**src/rtl/serial_rx_pkg.sv**
```systemverilog
// Shared definitions for the serial link receiver and its transmitter counterpart.
package serial_rx_pkg;

    typedef enum logic {
        S_IDLE = 1'b0,
        S_RECV = 1'b1
    } state_e;

    // Bit-counter width for an n-bit word, never narrower than one bit.
    function automatic int CNT_W(input int n);
        return (n <= 2) ? 1 : $clog2(n);
    endfunction

endpackage

```
**src/rtl/serial_word_receiver.sv**
```systemverilog
// Serial-to-parallel word receiver: assembles N-bit words MSB- or LSB-first and
// hands them to the consumer through a held output register with valid/ack.
module serial_word_receiver
    import serial_rx_pkg::*;
#(
    parameter int N = 8
) (
    input  logic         clk,
    input  logic         clr,
    input  logic         start,
    input  logic         shift_in,
    input  logic         shift_en,
    input  logic         msb_first,
    input  logic         ack,
    output logic [N-1:0] dout,
    output logic         valid,
    output logic         busy,
    output logic         overrun
);

    localparam int            CW   = CNT_W(N);
    localparam logic [CW-1:0] LAST = CW'(N - 1);

    state_e        state_q, state_d;
    logic          mode_q, mode_d;
    logic [N-1:0]  sreg_q, sreg_d;
    logic [CW-1:0] cnt_q, cnt_d;
    logic [N-1:0]  dout_q, dout_d;
    logic          valid_q, valid_d;
    logic          ovr_q, ovr_d;

    logic [N-1:0]  shifted;
    logic          complete;
    logic          slot_free;

    always_ff @(posedge clk or posedge clr) begin
        if (clr) begin
            state_q <= S_IDLE;
            mode_q  <= 1'b0;
            sreg_q  <= '0;
            cnt_q   <= '0;
            dout_q  <= '0;
            valid_q <= 1'b0;
            ovr_q   <= 1'b0;
        end else begin
            state_q <= state_d;
            mode_q  <= mode_d;
            sreg_q  <= sreg_d;
            cnt_q   <= cnt_d;
            dout_q  <= dout_d;
            valid_q <= valid_d;
            ovr_q   <= ovr_d;
        end
    end

    always_comb begin
        state_d = state_q;
        mode_d  = mode_q;
        sreg_d  = sreg_q;
        cnt_d   = cnt_q;
        dout_d  = dout_q;
        valid_d = valid_q;
        ovr_d   = ovr_q;

        shifted   = mode_q ? {sreg_q[N-2:0], shift_in} : {shift_in, sreg_q[N-1:1]};
        // start has priority over a bit presented in the same cycle.
        complete  = (state_q == S_RECV) && shift_en && !start && (cnt_q == LAST);
        slot_free = !valid_q || ack;

        case (state_q)
            S_IDLE: begin
                if (start) begin
                    state_d = S_RECV;
                    mode_d  = msb_first;
                    sreg_d  = '0;
                    cnt_d   = '0;
                end
            end
            S_RECV: begin
                if (start) begin
                    mode_d = msb_first;
                    sreg_d = '0;
                    cnt_d  = '0;
                end else if (shift_en) begin
                    sreg_d = shifted;
                    if (cnt_q == LAST) begin
                        cnt_d   = '0;
                        state_d = S_IDLE;
                    end else begin
                        cnt_d = cnt_q + CW'(1);
                    end
                end
            end
            default: state_d = S_IDLE;
        endcase

        // A completed word only lands if the consumer has drained the slot.
        if (complete) begin
            if (slot_free) begin
                dout_d  = shifted;
                valid_d = 1'b1;
            end else begin
                ovr_d = 1'b1;
            end
        end else if (ack && valid_q) begin
            valid_d = 1'b0;
        end
    end

    assign dout    = dout_q;
    assign valid   = valid_q;
    assign busy    = (state_q == S_RECV);
    assign overrun = ovr_q;

endmodule

```
**config.mk**
```make
export PLATFORM = ihp-sg13g2
export DESIGN_NAME = serial_word_receiver
export DESIGN_NICKNAME = d
export VERILOG_FILES = /design/src/rtl/serial_rx_pkg.sv /design/src/rtl/serial_word_receiver.sv
export SDC_FILE = /design/constraint.sdc
export NUM_CORES = 1
export LEC_CHECK = 0
export BUFFER_PORTS_ARGS = -buffer_cell sg13g2_buf_2
export CAP_MARGIN = 25
export CORE_AREA = 25 25 88 91
export CTS_CLUSTER_SIZE = 4
export DETAILED_ROUTE_END_ITERATION = 8
export DIE_AREA = 0 0 113 116
export PLACE_DENSITY = 0.84
export REMOVE_ABC_BUFFERS = 1
export SETUP_SLACK_MARGIN = 0.5
export SYNTH_ARGS = -nofsm -noshare
export SYNTH_HDL_FRONTEND = slang
export SYNTH_SLANG_ARGS = --single-unit
```
**constraint.sdc**
```tcl
create_clock -name clk -period 1.1 [get_ports clk]
set_clock_uncertainty 0.15 [all_clocks]
set_input_delay 0.22 -clock clk [delete_from_list [all_inputs] [get_ports clk]]
set_output_delay 0.22 -clock clk [all_outputs]
set_load 0.01 [all_outputs]
```
**ihp-sg13g2_excerpts/config.mk**
```make
# From ihp-sg13g2/config.mk (excerpt)
# A value set with ?= is a default, which the design's own settings replace.
export DONT_USE_CELLS += \
sg13g2_lgcp_1 \
sg13g2_sighold \
sg13g2_slgcp_1 \
sg13g2_dfrbp_2
export CORE_MARGIN ?= 17.5
export PLACE_DENSITY ?= 0.65
export MIN_ROUTING_LAYER    ?= Metal2
export MAX_ROUTING_LAYER    ?= Metal5
```
**ihp-sg13g2_excerpts/tech.lef**
```lef
# From ihp-sg13g2/lef/sg13g2_tech.lef (excerpt)
LAYER Metal1
  TYPE ROUTING ;
  DIRECTION HORIZONTAL ;
  PITCH 0.42 ;
  WIDTH 0.16 ;
END Metal1
LAYER Metal2
  TYPE ROUTING ;
  DIRECTION VERTICAL ;
  PITCH 0.48 ;
  WIDTH 0.20 ;
END Metal2
LAYER Metal3
  TYPE ROUTING ;
  DIRECTION HORIZONTAL ;
  PITCH 0.42 ;
  WIDTH 0.20 ;
END Metal3
LAYER Metal4
  TYPE ROUTING ;
  DIRECTION VERTICAL ;
  PITCH 0.48 ;
  WIDTH 0.20 ;
END Metal4
LAYER Metal5
  TYPE ROUTING ;
  DIRECTION HORIZONTAL ;
  PITCH 0.42 ;
  WIDTH 0.20 ;
END Metal5
# From ihp-sg13g2/lef/sg13g2_stdcell.lef (excerpt)
SITE CoreSite
  CLASS CORE ;
  SIZE 0.48 BY 3.78 ;
END CoreSite
```
**ihp-sg13g2_excerpts/setRC.tcl**
```tcl
# From ihp-sg13g2/setRC.tcl (excerpt)
# kohm/um and pF/um, for estimates until the routed wires are extracted.
set_layer_rc -layer Metal2 -resistance 2.53519E-03 -capacitance 1.69121E-04
set_layer_rc -layer Metal3 -resistance 1.54329E-03 -capacitance 1.82832E-04
set_layer_rc -layer Metal4 -resistance 6.31424E-04 -capacitance 1.66454E-04
set_layer_rc -layer Metal5 -resistance 6.84051E-04 -capacitance 8.57431E-05
set_wire_rc -signal -resistance 2.07259E-03 -capacitance 1.73072E-04
set_wire_rc -clock -resistance 2.48603E-03 -capacitance 1.44812E-04
```
**ihp-sg13g2_excerpts/cells.lib**
```liberty
/* Excerpt of the cell library that the flow read, with its values unchanged. It holds, for a
   selection of cell families, the type with the most instances after synthesis (run 1). Some cells
   of the worst setup path after layout (run 1) are included. Some of that path's arcs have their
   delay table, with only the index points near the path's slews and loads. Of an arc's conditions,
   only those that set its delay on the path are kept. Further tables are examples, with their first
   few index points only. Everything else is left out. */
/* ihp-sg13g2/lib/sg13g2_stdcell_typ_1p20V_25C.lib */
library (sg13g2_stdcell_typ_1p20V_25C) {
  delay_model : table_lookup;
  capacitive_load_unit (1,pf);
  leakage_power_unit : "1pW";
  time_unit : "1ns";
  voltage_unit : "1V";
  nom_temperature : 25;
  nom_voltage : 1.2;
  operating_conditions (sg13g2_stdcell_typ_1p20V_25C) {
    process : 1;
    temperature : 25;
    voltage : 1.2;
  }
  power_lut_template (POWER_7x7ds1) {
    variable_1 : input_transition_time;
    variable_2 : total_output_net_capacitance;
  }
  lu_table_template (TIMING_DELAY_7x7ds1) {
    variable_1 : input_net_transition;
    variable_2 : total_output_net_capacitance;
  }
  power_lut_template (passive_POWER_7x1ds1) {
    variable_1 : input_transition_time;
  }
  cell (sg13g2_buf_1) {
    area : 7.2576;
    cell_leakage_power : 110.317;
    pin (X) {
      direction : "output";
      function : "A";
      max_capacitance : 0.3;
    }
    pin (A) {
      direction : "input";
      capacitance : 0.00226339;
      rise_capacitance : 0.00229273;
      fall_capacitance : 0.00223405;
    }
  }
  cell (sg13g2_buf_8) {
    area : 23.5872;
    pin (X) {
      direction : "output";
      function : "A";
      max_capacitance : 2.4;
      timing () {
        related_pin : "A";
        timing_sense : positive_unate;
        timing_type : combinational;
        cell_rise (TIMING_DELAY_7x7ds1) {
          index_1 ("0.0186, 0.0966, 0.174");
          index_2 ("0.001, 0.1872, 0.312");
          values ( \
            "0.0558704, 0.128711, 0.172578", \
            "0.0936785, 0.167695, 0.211413", \
            "0.118276, 0.194256, 0.23788" \
          );
        }
      }
    }
    pin (A) {
      direction : "input";
      capacitance : 0.00856578;
      rise_capacitance : 0.00870885;
      fall_capacitance : 0.00842272;
    }
  }
  cell (sg13g2_dfrbpq_1) {
    area : 48.9888;
    cell_leakage_power : 510.516;
    pin (Q) {
      direction : "output";
      function : "IQ";
      max_capacitance : 0.3;
    }
    pin (CLK) {
      direction : "input";
      capacitance : 0.00276968;
      rise_capacitance : 0.00296935;
      fall_capacitance : 0.00253673;
      internal_power () {
        rise_power (passive_POWER_7x1ds1) {
          index_1 ("0.0186, 0.0966, 0.174");
          values ( \
            "0.0110468, 0.0106605, 0.0106869" \
          );
        }
      }
    }
    pin (D) {
      direction : "input";
      capacitance : 0.00141962;
      rise_capacitance : 0.00140953;
      fall_capacitance : 0.00142972;
    }
    pin (RESET_B) {
      direction : "input";
      capacitance : 0.00508666;
      rise_capacitance : 0.00509659;
      fall_capacitance : 0.00507838;
    }
    ff (IQ,IQN) {
      clear : "RESET_B'";
      clocked_on : "CLK";
      next_state : "D";
    }
  }
  cell (sg13g2_dfrbpq_2) {
    area : 50.8032;
    pin (Q) {
      direction : "output";
      function : "IQ";
      max_capacitance : 0.6;
      timing () {
        related_pin : "CLK";
        timing_sense : non_unate;
        timing_type : rising_edge;
        cell_rise (TIMING_DELAY_7x7ds1) {
          index_1 ("0.0186, 0.0966, 0.174");
          index_2 ("0.001, 0.0468, 0.078");
          values ( \
            "0.167479, 0.239245, 0.282804", \
            "0.205028, 0.276785, 0.320311", \
            "0.230715, 0.302456, 0.345941" \
          );
        }
      }
    }
    pin (CLK) {
      direction : "input";
      capacitance : 0.00277906;
      rise_capacitance : 0.00297907;
      fall_capacitance : 0.00254571;
    }
    pin (D) {
      direction : "input";
      capacitance : 0.00142328;
      rise_capacitance : 0.00141333;
      fall_capacitance : 0.00143324;
    }
    pin (RESET_B) {
      direction : "input";
      capacitance : 0.00513072;
      rise_capacitance : 0.00514108;
      fall_capacitance : 0.00512209;
    }
    ff (IQ,IQN) {
      clear : "RESET_B'";
      clocked_on : "CLK";
      next_state : "D";
    }
  }
  cell (sg13g2_mux2_1) {
    area : 18.144;
    cell_leakage_power : 246.339;
    pin (X) {
      direction : "output";
      function : "(!S*A0)+(S*A1)";
      max_capacitance : 0.3;
      timing () {
        related_pin : "S";
        timing_sense : negative_unate;
        timing_type : combinational;
        when : "(A0 * !A1)";
        cell_fall (TIMING_DELAY_7x7ds1) {
          index_1 ("0.0186, 0.0966");
          index_2 ("0.001, 0.0234");
          values ( \
            "0.138607, 0.204684", \
            "0.171992, 0.237997" \
          );
        }
      }
      internal_power () {
        related_pin : "S";
        rise_power (POWER_7x7ds1) {
          index_1 ("0.0186, 0.0966, 0.174");
          index_2 ("0.001, 0.0234, 0.039");
          values ( \
            "0.00907677, 0.00945737, 0.00948487", \
            "0.00898543, 0.00934673, 0.00940513", \
            "0.00895423, 0.00924473, 0.00930633" \
          );
        }
      }
    }
    pin (A0) {
      direction : "input";
      capacitance : 0.00278055;
      rise_capacitance : 0.00282301;
      fall_capacitance : 0.00273808;
    }
    pin (A1) {
      direction : "input";
      capacitance : 0.00288461;
      rise_capacitance : 0.0029269;
      fall_capacitance : 0.00284232;
    }
    pin (S) {
      direction : "input";
      capacitance : 0.00505031;
      rise_capacitance : 0.00509659;
      fall_capacitance : 0.00500403;
    }
  }
  cell (sg13g2_nand4_1) {
    area : 10.8864;
    pin (Y) {
      direction : "output";
      function : "!(A*B*C*D)";
      max_capacitance : 0.3;
      timing () {
        related_pin : "C";
        timing_sense : negative_unate;
        timing_type : combinational;
        cell_fall (TIMING_DELAY_7x7ds1) {
          index_1 ("0.0186, 0.0966");
          index_2 ("0.001, 0.0234, 0.039");
          values ( \
            "0.0791897, 0.257114, 0.379621", \
            "0.10484, 0.287102, 0.410026" \
          );
        }
      }
    }
    pin (A) {
      direction : "input";
      capacitance : 0.00287103;
      rise_capacitance : 0.00290247;
      fall_capacitance : 0.00283958;
    }
    pin (B) {
      direction : "input";
      capacitance : 0.00301034;
      rise_capacitance : 0.00310698;
      fall_capacitance : 0.00291369;
    }
    pin (C) {
      direction : "input";
      capacitance : 0.00302907;
      rise_capacitance : 0.00313842;
      fall_capacitance : 0.00291972;
    }
    pin (D) {
      direction : "input";
      capacitance : 0.00299934;
      rise_capacitance : 0.00312127;
      fall_capacitance : 0.00287742;
    }
  }
  cell (sg13g2_nor2_1) {
    area : 7.2576;
    cell_leakage_power : 82.9235;
    pin (Y) {
      direction : "output";
      function : "!(A+B)";
      max_capacitance : 0.3;
    }
    pin (A) {
      direction : "input";
      capacitance : 0.00304068;
      rise_capacitance : 0.00301218;
      fall_capacitance : 0.00306918;
    }
    pin (B) {
      direction : "input";
      capacitance : 0.00291906;
      rise_capacitance : 0.00299277;
      fall_capacitance : 0.00284534;
    }
  }
  cell (sg13g2_nor3_2) {
    area : 16.3296;
    pin (Y) {
      direction : "output";
      function : "!(A+B+C)";
      max_capacitance : 0.6;
      timing () {
        related_pin : "C";
        timing_sense : negative_unate;
        timing_type : combinational;
        cell_rise (TIMING_DELAY_7x7ds1) {
          index_1 ("0.0966, 0.174");
          index_2 ("0.001, 0.0468, 0.078");
          values ( \
            "0.0695274, 0.282839, 0.420789", \
            "0.0837911, 0.313448, 0.451341" \
          );
        }
      }
    }
    pin (A) {
      direction : "input";
      capacitance : 0.00575969;
      rise_capacitance : 0.00569391;
      fall_capacitance : 0.00582547;
    }
    pin (B) {
      direction : "input";
      capacitance : 0.0057518;
      rise_capacitance : 0.00575015;
      fall_capacitance : 0.00575344;
    }
    pin (C) {
      direction : "input";
      capacitance : 0.00557185;
      rise_capacitance : 0.00574315;
      fall_capacitance : 0.00540054;
    }
  }
}
```
# ---- Cells and area after synthesis (run 1), for the excerpt's cell types
# cell count area_um2
set synth_cells_by_type {}
lappend synth_cells_by_type {dfrbpq_1 23 1126.7}
lappend synth_cells_by_type {nor2_1 20 145.2}
lappend synth_cells_by_type {mux2_1 17 308.4}
lappend synth_cells_by_type {buf_1 3 21.8}
lappend synth_cells_by_type {nand4_1 2 21.8}
lappend synth_cells_by_type {nor3_2 1 16.3}
lappend synth_cells_by_type {{other types (11)} 20 199.6}
lappend synth_cells_by_type {total 86 1839.8}

# ---- Worst setup path after layout (run 1), arc by arc
# Extracted parasitics: loads include the wires, and delays are computed at the effective capacitance, not at the whole load.
dict set report layout_launch {
  kind {flip-flop to flip-flop}
  launch_clk_at_ns 0.2003
}
# cell pins edges input_wire_delay_ns in_slew_ns load_cap_pF cell_delay_ns
set layout_path_arcs {}
lappend layout_path_arcs {dfrbpq_2 {CLK to Q} {rise to rise} 0.0000 0.0659 0.0093 0.2033}
lappend layout_path_arcs {nand4_1 {C to Y} {rise to fall} 0.0001 0.0336 0.0101 0.1566}
lappend layout_path_arcs {nor3_2 {C to Y} {fall to rise} 0.0001 0.1417 0.0100 0.1217}
lappend layout_path_arcs {buf_8 {A to X} {rise to rise} 0.0001 0.1118 0.0502 0.1178}
lappend layout_path_arcs {mux2_1 {S to X} {rise to fall} 0.0007 0.0404 0.0017 0.1501}
dict set report layout_capture {
  arrival_ns 0.9507
  required_time_ns 1.0364
  path_slack_ns 0.0858
}

==> flow_summary.json, run 1 <==
{
  "rsz0062_at_grt": "true",
  "syn2layout_area_growth_pct": 36.49,
  "fin_ws_ps": 85.76,
  "synth.largest_area_cell": "dfrbpq_1",
  "period_share_pct": 92.20,
  "dr_total_vias": 783,
  "synthFlopType": "dfrbpq_1",
  "drc_errors": 0,
  "die_area_mm2": 0.01311,
  "wl_metal4_um": 57,
  "slew_violations": 0,
  "grt_pass1_wl_um": 5284,
  "drive_gt1_share_pct": 43.48,
  "dr_wl_metal3_um": 1329,
  "intPower_mw": 1.328,
  "design.core.area_mm2": 0.004010,
  "htreeDepth": 2,
  "netSwitchingFraction_pct": 16.26,
  "diodes": 0,
  "drt-total-wl_um": 3434,
  "max_freq_mhz": 986.0,
  "grt_pass1_vias": 831,
  "die_h_um": 116,
  "grt_usage_pct": 3.820,
  "yosysWarnings": 1,
  "crit_arrival_ps": 950,
  "port-buffer-count": 17,
  "final-setup-viol-count": 0,
  "drt-pass1-iter-count": 4,
  "ys_ff_latch": 23,
  "cts_buffer_depth": 2,
  "gp_congestion": 0.4899,
  "end_kind": "register",
  "io_pins": 18,
  "hold_class": "in -> reg",
  "finalCriticalPeriod_ps": 1014,
  "cp-start-kind": "register",
  "utilization_pct": 62.62,
  "synth_top_area_share_pct": 61.24,
  "place_area_mm2": 0.002103,
  "synth_commonest_cells": "dfrbpq_1 (23), nor2_1 (20), mux2_1 (17)",
  "p_leak_nw": 110.8,
  "cts-root-buf": "buf_2",
  "maxSlewHeadroom_pct": 90.85,
  "hold_violations": 0,
  "fin_nets": 146,
  "cts_buffers": 5,
  "fin_hold_ws_ps": 64.58,
  "fin_tns_setup_ps": 0,
  "netlist-cell-type-count": 17,
  "required_ps": 1040,
  "postLayoutCellArea_mm2": 0.002511,
  "yosys.cell_count.top_type": "dfrbpq_1",
  "wl_per_cell_um": 24.88,
  "hpwlAfterDp_um": 2317,
  "ir_worst_vdd_mv": 3.712,
  "layout.cells.non_filler": 138,
  "layout.filler_cells": 200,
  "tritoncts": "done",
  "yosys-top-cells-area": "dfrbpq_1 (61%), mux2_1 (17%), nor2_1 (7.9%)",
  "grt_start_max_net_pins": 9,
  "p_per_area_mw_per_mm2": 631.5,
  "via_per_inst": 5.674,
  "cts-hold-fix-buffers": 0,
  "n_tap_cell": 0,
  "syn_area_mm2": 0.001840,
  "worstMarginPinSlew_ps": 229.5,
  "die_w_um": 113,
  "criticalPathCategory": "reg -> reg",
  "seqPwrFrac_pct": 74.0,
  "clock_latency_ps": 200,
  "clkPwrFrac_pct": 16.5,
  "ant_nets": 0,
  "p_switching_mw": 0.2579,
  "ys_seq_area_share_pct": 61.24,
  "dp_slack_ps": -31.99,
  "grt_overflow_total": 0,
  "clk_pin_slew_ps": 70,
  "drt_iter0_drc": 82,
  "placed_cells": 110,
  "total_power_mw": 1.586,
  "initial_core_util_pct": 45.88,
  "status": "finished clean",
  "cp_max_fo": 8,
  "rrSetupSlack_ps": 90,
  "wl_metal2_um": 2048,
  "syn_avg_cell_area_um2": 21.39,
  "p_comb_share_pct": 9.5,
  "syn_inst": 86,
  "num_rows": 17,
  "fanout_violations": 0,
  "clock_sinks": 23,
  "antenna_found_initial": 0,
  "max_cap_viol_count": 0
}
kinds of logic after synthesis:
family / Yosys count / synth area share, %
xor+xnor: 3 / 2.367
simple gates: 37 / 16.77
compound gates: 2 / 1.381
flops: 23 / 61.24
buf+inv: 4 / 1.479
mux: 17 / 16.77
sequential cells by signal, summed over array words and instances (netlist names):
name,cells
cnt_q,3
mode_q,1
dout,8
sreg_q,8
valid,1
overrun,1
busy,1
area by class of cell:
cell class	count	area (µm²)	area share [%]
Inverter	1	7.258	0.2890
Clock inverter	1	5.443	0.2168
Timing Repair Buffer	49	533.4	21.24
Clock buffer	5	45.36	1.806
Sequential cell	23	1138	45.30
Multi-Input combinational cell	59	782.0	31.14
layer usage:
metal / track usage (%) / share of wire, % / up-vias
Metal2: 10.30 / 60 / 356
Metal1: - / - / 414
Metal3: 5.459 / 39 / 13
Metal5: 0 / 0 / -
Metal4: 0 / 1.7 / 0
power by group through the flow:
stage | sequential [mW] | combinational, mW | clock [mW]
2_1_floorplan | 1.19 | 0.0678 | 0
3_3_place_gp | 1.19 | 0.110 | 0
3_5_place_dp | 1.19 | 0.115 | 0
4_1_cts | 1.17 | 0.133 | 0.265
5_1_grt | 1.17 | 0.162 | 0.295
6_report | 1.17 | 0.151 | 0.262
final timing paths:
kind                                start   endpoint  cells past startpoint
worst min register to register  sreg_q[0]  sreg_q[0]                      2
worst min-delay path            msb_first     mode_q                      2
min in group asynchronous             clr  sreg_q[5]                      2
worst max register to register   cnt_q[2]    dout[7]                      4
max in group asynchronous             clr    dout[6]                      3
worst max-delay path             cnt_q[2]    dout[7]                      4
worst max-delay path, cell delays in order (launching register included):
cell and delay, ps:
dfrbpq_2 200, nand4_1 160, nor3_2 120, buf_8 120
mux2_1 150
layout by cell type, fill, tap and decap left out:
cell type,count
nor2b_1,1
nor2_1,11
xnor2_1,1
nand4_1,2
nand2b_1,1
nor3_2,9
buf_8,8
and2_2,1
inv_2,1
or2_1,1
mux2_1,17
nor2_2,9
a21o_1,2
inv_1,1
buf_4,2
buf_2,23
dfrbpq_2,6
nand2_2,1
dfrbpq_1,17
xor2_1,2
nand3_1,1
buf_1,21
what timing repair did:
action | CTS | global route
setup endpoints to repair | 54 | 33
resized for setup | 21 | 18
setup buffers | 15 | 7
hold endpoints to repair | 0 | 0
pin swaps | 8 | 7
(Power assumes the default switching activity.)
==> inputs of run 2 (changes only) <==
--- a/config.mk
+++ b/config.mk
@@ -11,7 +11,7 @@
 export CTS_CLUSTER_SIZE = 4
 export DETAILED_ROUTE_END_ITERATION = 8
 export DIE_AREA = 0 0 113 116
-export PLACE_DENSITY = 0.84
+export PLACE_DENSITY = 0.81
 export REMOVE_ABC_BUFFERS = 1
 export SETUP_SLACK_MARGIN = 0.5
 export SYNTH_ARGS = -nofsm -noshare
==> constraint.sdc (replaced) <==
create_clock -name clk -period 1 [get_ports clk]
set_clock_uncertainty 0.15 [all_clocks]
set_input_delay 0.2 -clock clk [delete_from_list [all_inputs] [get_ports clk]]
set_output_delay 0.2 -clock clk [all_outputs]
set_load 0.01 [all_outputs]
==> run 2 against run 1 <==
Net effect: critical path type unchanged; power is 13% higher; sequential power up 10%; sequential share of layout area fell by 3.0 points; clock-buffer cell count stayed put; worst hold slack got worse by 25 ps; the run now ends with negative setup slack unresolved; largest power group unchanged.
==> flow_summary.json, run 2 (synthesis gave the netlist of run 1 again) <==
{
  "max_stage_delay_ps": 200,
  "wl_per_cell_um": 26.77,
  "cts-root-buf": "buf_2",
  "period_share_pct": 101.2,
  "die_w_um": 113,
  "place_area_mm2": 0.002154,
  "cpMaxStageDelayCell": "dfrbpq_1",
  "status": "finished, violations left",
  "hold_violations": 0,
  "cts_buffers": 5,
  "worstMarginPinSlew_ps": 135.2,
  "drt-pass1-iter-count": 4,
  "initial_core_util_pct": 45.88,
  "die_area_mm2": 0.01311,
  "ant_nets": 0,
  "ir_worst_vdd_mv": 4.706,
  "finalCriticalPeriod_ps": 1012,
  "wl_metal2_um": 2225,
  "rsz0062_at_grt": "true",
  "drive_gt1_share_pct": 45.71,
  "p_leak_nw": 107.4,
  "clk_pin_slew_ps": 60,
  "postLayoutCellArea_mm2": 0.002687,
  "design.core.area_mm2": 0.004010,
  "n_tap_cell": 0,
  "dr_total_vias": 806,
  "cp-start-kind": "register",
  "path_buf_inv": 1,
  "crit_chain": "nand4_1, nor3_2, buf_8, mux2_1",
  "crit_cells": 4,
  "wl_metal4_um": 49,
  "violations": "negative setup slack",
  "layout_common_cells": "buf_1 (21), mux2_1 (17), buf_2 (17), dfrbpq_1 (17), buf_8 (16)",
  "utilization_pct": 67.01,
  "io_pins": 18,
  "maxSlewHeadroom_pct": 94.61,
  "diodes": 0,
  "drt_iter0_drc": 57,
  "die_h_um": 116,
  "fin_nets": 148,
  "num_rows": 17,
  "clock_latency_ps": 200,
  "cp_max_fo": 8,
  "grt_usage_pct": 4.078,
  "antenna_found_initial": 0,
  "end_kind": "register",
  "criticalPathCategory": "reg -> reg",
  "grt_overflow_total": 0,
  "final-setup-viol-count": 2,
  "port-buffer-count": 17,
  "hold_class": "in -> reg",
  "crit_arrival_ps": 950,
  "max_cap_viol_count": 0,
  "final_common_cell": "buf_1",
  "worstRegToRegCells": 4,
  "htreeDepth": 2,
  "required_ps": 940,
  "dp_slack_ps": -97.75,
  "gp_congestion": 0.4771,
  "hold_path_depth": 2,
  "clock_sinks": 23,
  "slew_violations": 0,
  "drc_errors": 0,
  "grt_pass1_vias": 847,
  "cts-hold-fix-buffers": 0,
  "via_per_inst": 5.757,
  "grt_start_max_net_pins": 9,
  "grt_pass1_wl_um": 5594,
  "p_per_area_mw_per_mm2": 667.6,
  "syn2layout_area_growth_pct": 46.06,
  "tritoncts": "done",
  "max_freq_mhz": 988.2,
  "cts_buffer_depth": 2,
  "drt-total-wl_um": 3748,
  "fin_ws_ps": -11.91,
  "dr_wl_metal3_um": 1473,
  "hpwlAfterDp_um": 2473,
  "fanout_violations": 0,
  "crit_family": "simple AND/OR/NAND/NOR gates"
}
[run 2: changes by cell type in the layout (fill, tap and decap cells not counted)]
cell	before	now
buf_16	0	1
buf_2	23	17
buf_4	2	1
buf_8	8	16
inv_2	1	0
inv_4	0	1
nand2_1	0	1
nand2_2	1	0
nor2_1	11	8
nor2_2	9	12
[run 2: repair_timing]
item / 4_1_cts / 5_1_grt
hold endpoints to repair: 0 / 0
gates resized for setup: 39 / 18
pin swaps: 17 / 9
endpoints found under the setup margin: 57 / 34
setup buffers: 10 / 7
[run 2: worst reg2reg max path, delay by kind of cell (launching register included)]
kind	cells	stage delay, ps
AND/OR/NAND/NOR	2	270
buffers and inverters	1	120
multiplexers	1	160
flip-flops	1	200
[run 2: final timing paths]
path,start,endpoint,slack [ps]
setup / recovery,cnt_q[2],dout[5],-10
hold / removal,msb_first,mode_q,40
setup reg to reg,cnt_q[2],dout[5],-10
hold reg to reg,sreg_q[0],sreg_q[0],170
max in group asynchronous,clr,overrun,520
min in group asynchronous,clr,sreg_q[6],150
[run 2: per-layer routing]
metal	part of all wire (%)	global-route usage, %	vias up
Metal5	0	0	-
Metal4	1.3	0	0
Metal3	39	5.655	12
Metal2	59	11.22	368
Metal1	-	-	426
[run 2: area by class of cell]
type,count,area (µm²)
Clock inverter,1,5.443
Clock buffer,5,45.36
Timing Repair Buffer,51,698.5
Fill cell,181,1323
Inverter,1,10.89
Multi-Input combinational cell,59,789.3
Sequential cell,23,1138
[run 2: power by group]
| part | internal [mW] | switching [mW] | total [mW] |
|---|---|---|---|
| registers | 1.27 | 0.0179 | 1.29 |
| logic | 0.121 | 0.0910 | 0.212 |
| clock network | 0.103 | 0.189 | 0.292 |
| total | 1.50 | 0.298 | 1.79 |
[run 2: per-stage QoR]
| stage | setup TNS [ps] | total power [mW] | instances | hold WS (ps) |
|---|---|---|---|---|
| after CTS | -17.81 | 1.767 | 133 | 34.98 |
| after floorplan | -1145 | 1.383 | 83 | 105.9 |
| after global routing | -386.9 | 1.850 | 140 | 19.24 |
| after global placement | -691.5 | 1.436 | 117 | 122.8 |
| after detailed placement | -734.6 | 1.444 | 117 | 125.1 |
| final | -21.09 | 1.794 | 140 | 39.77 |
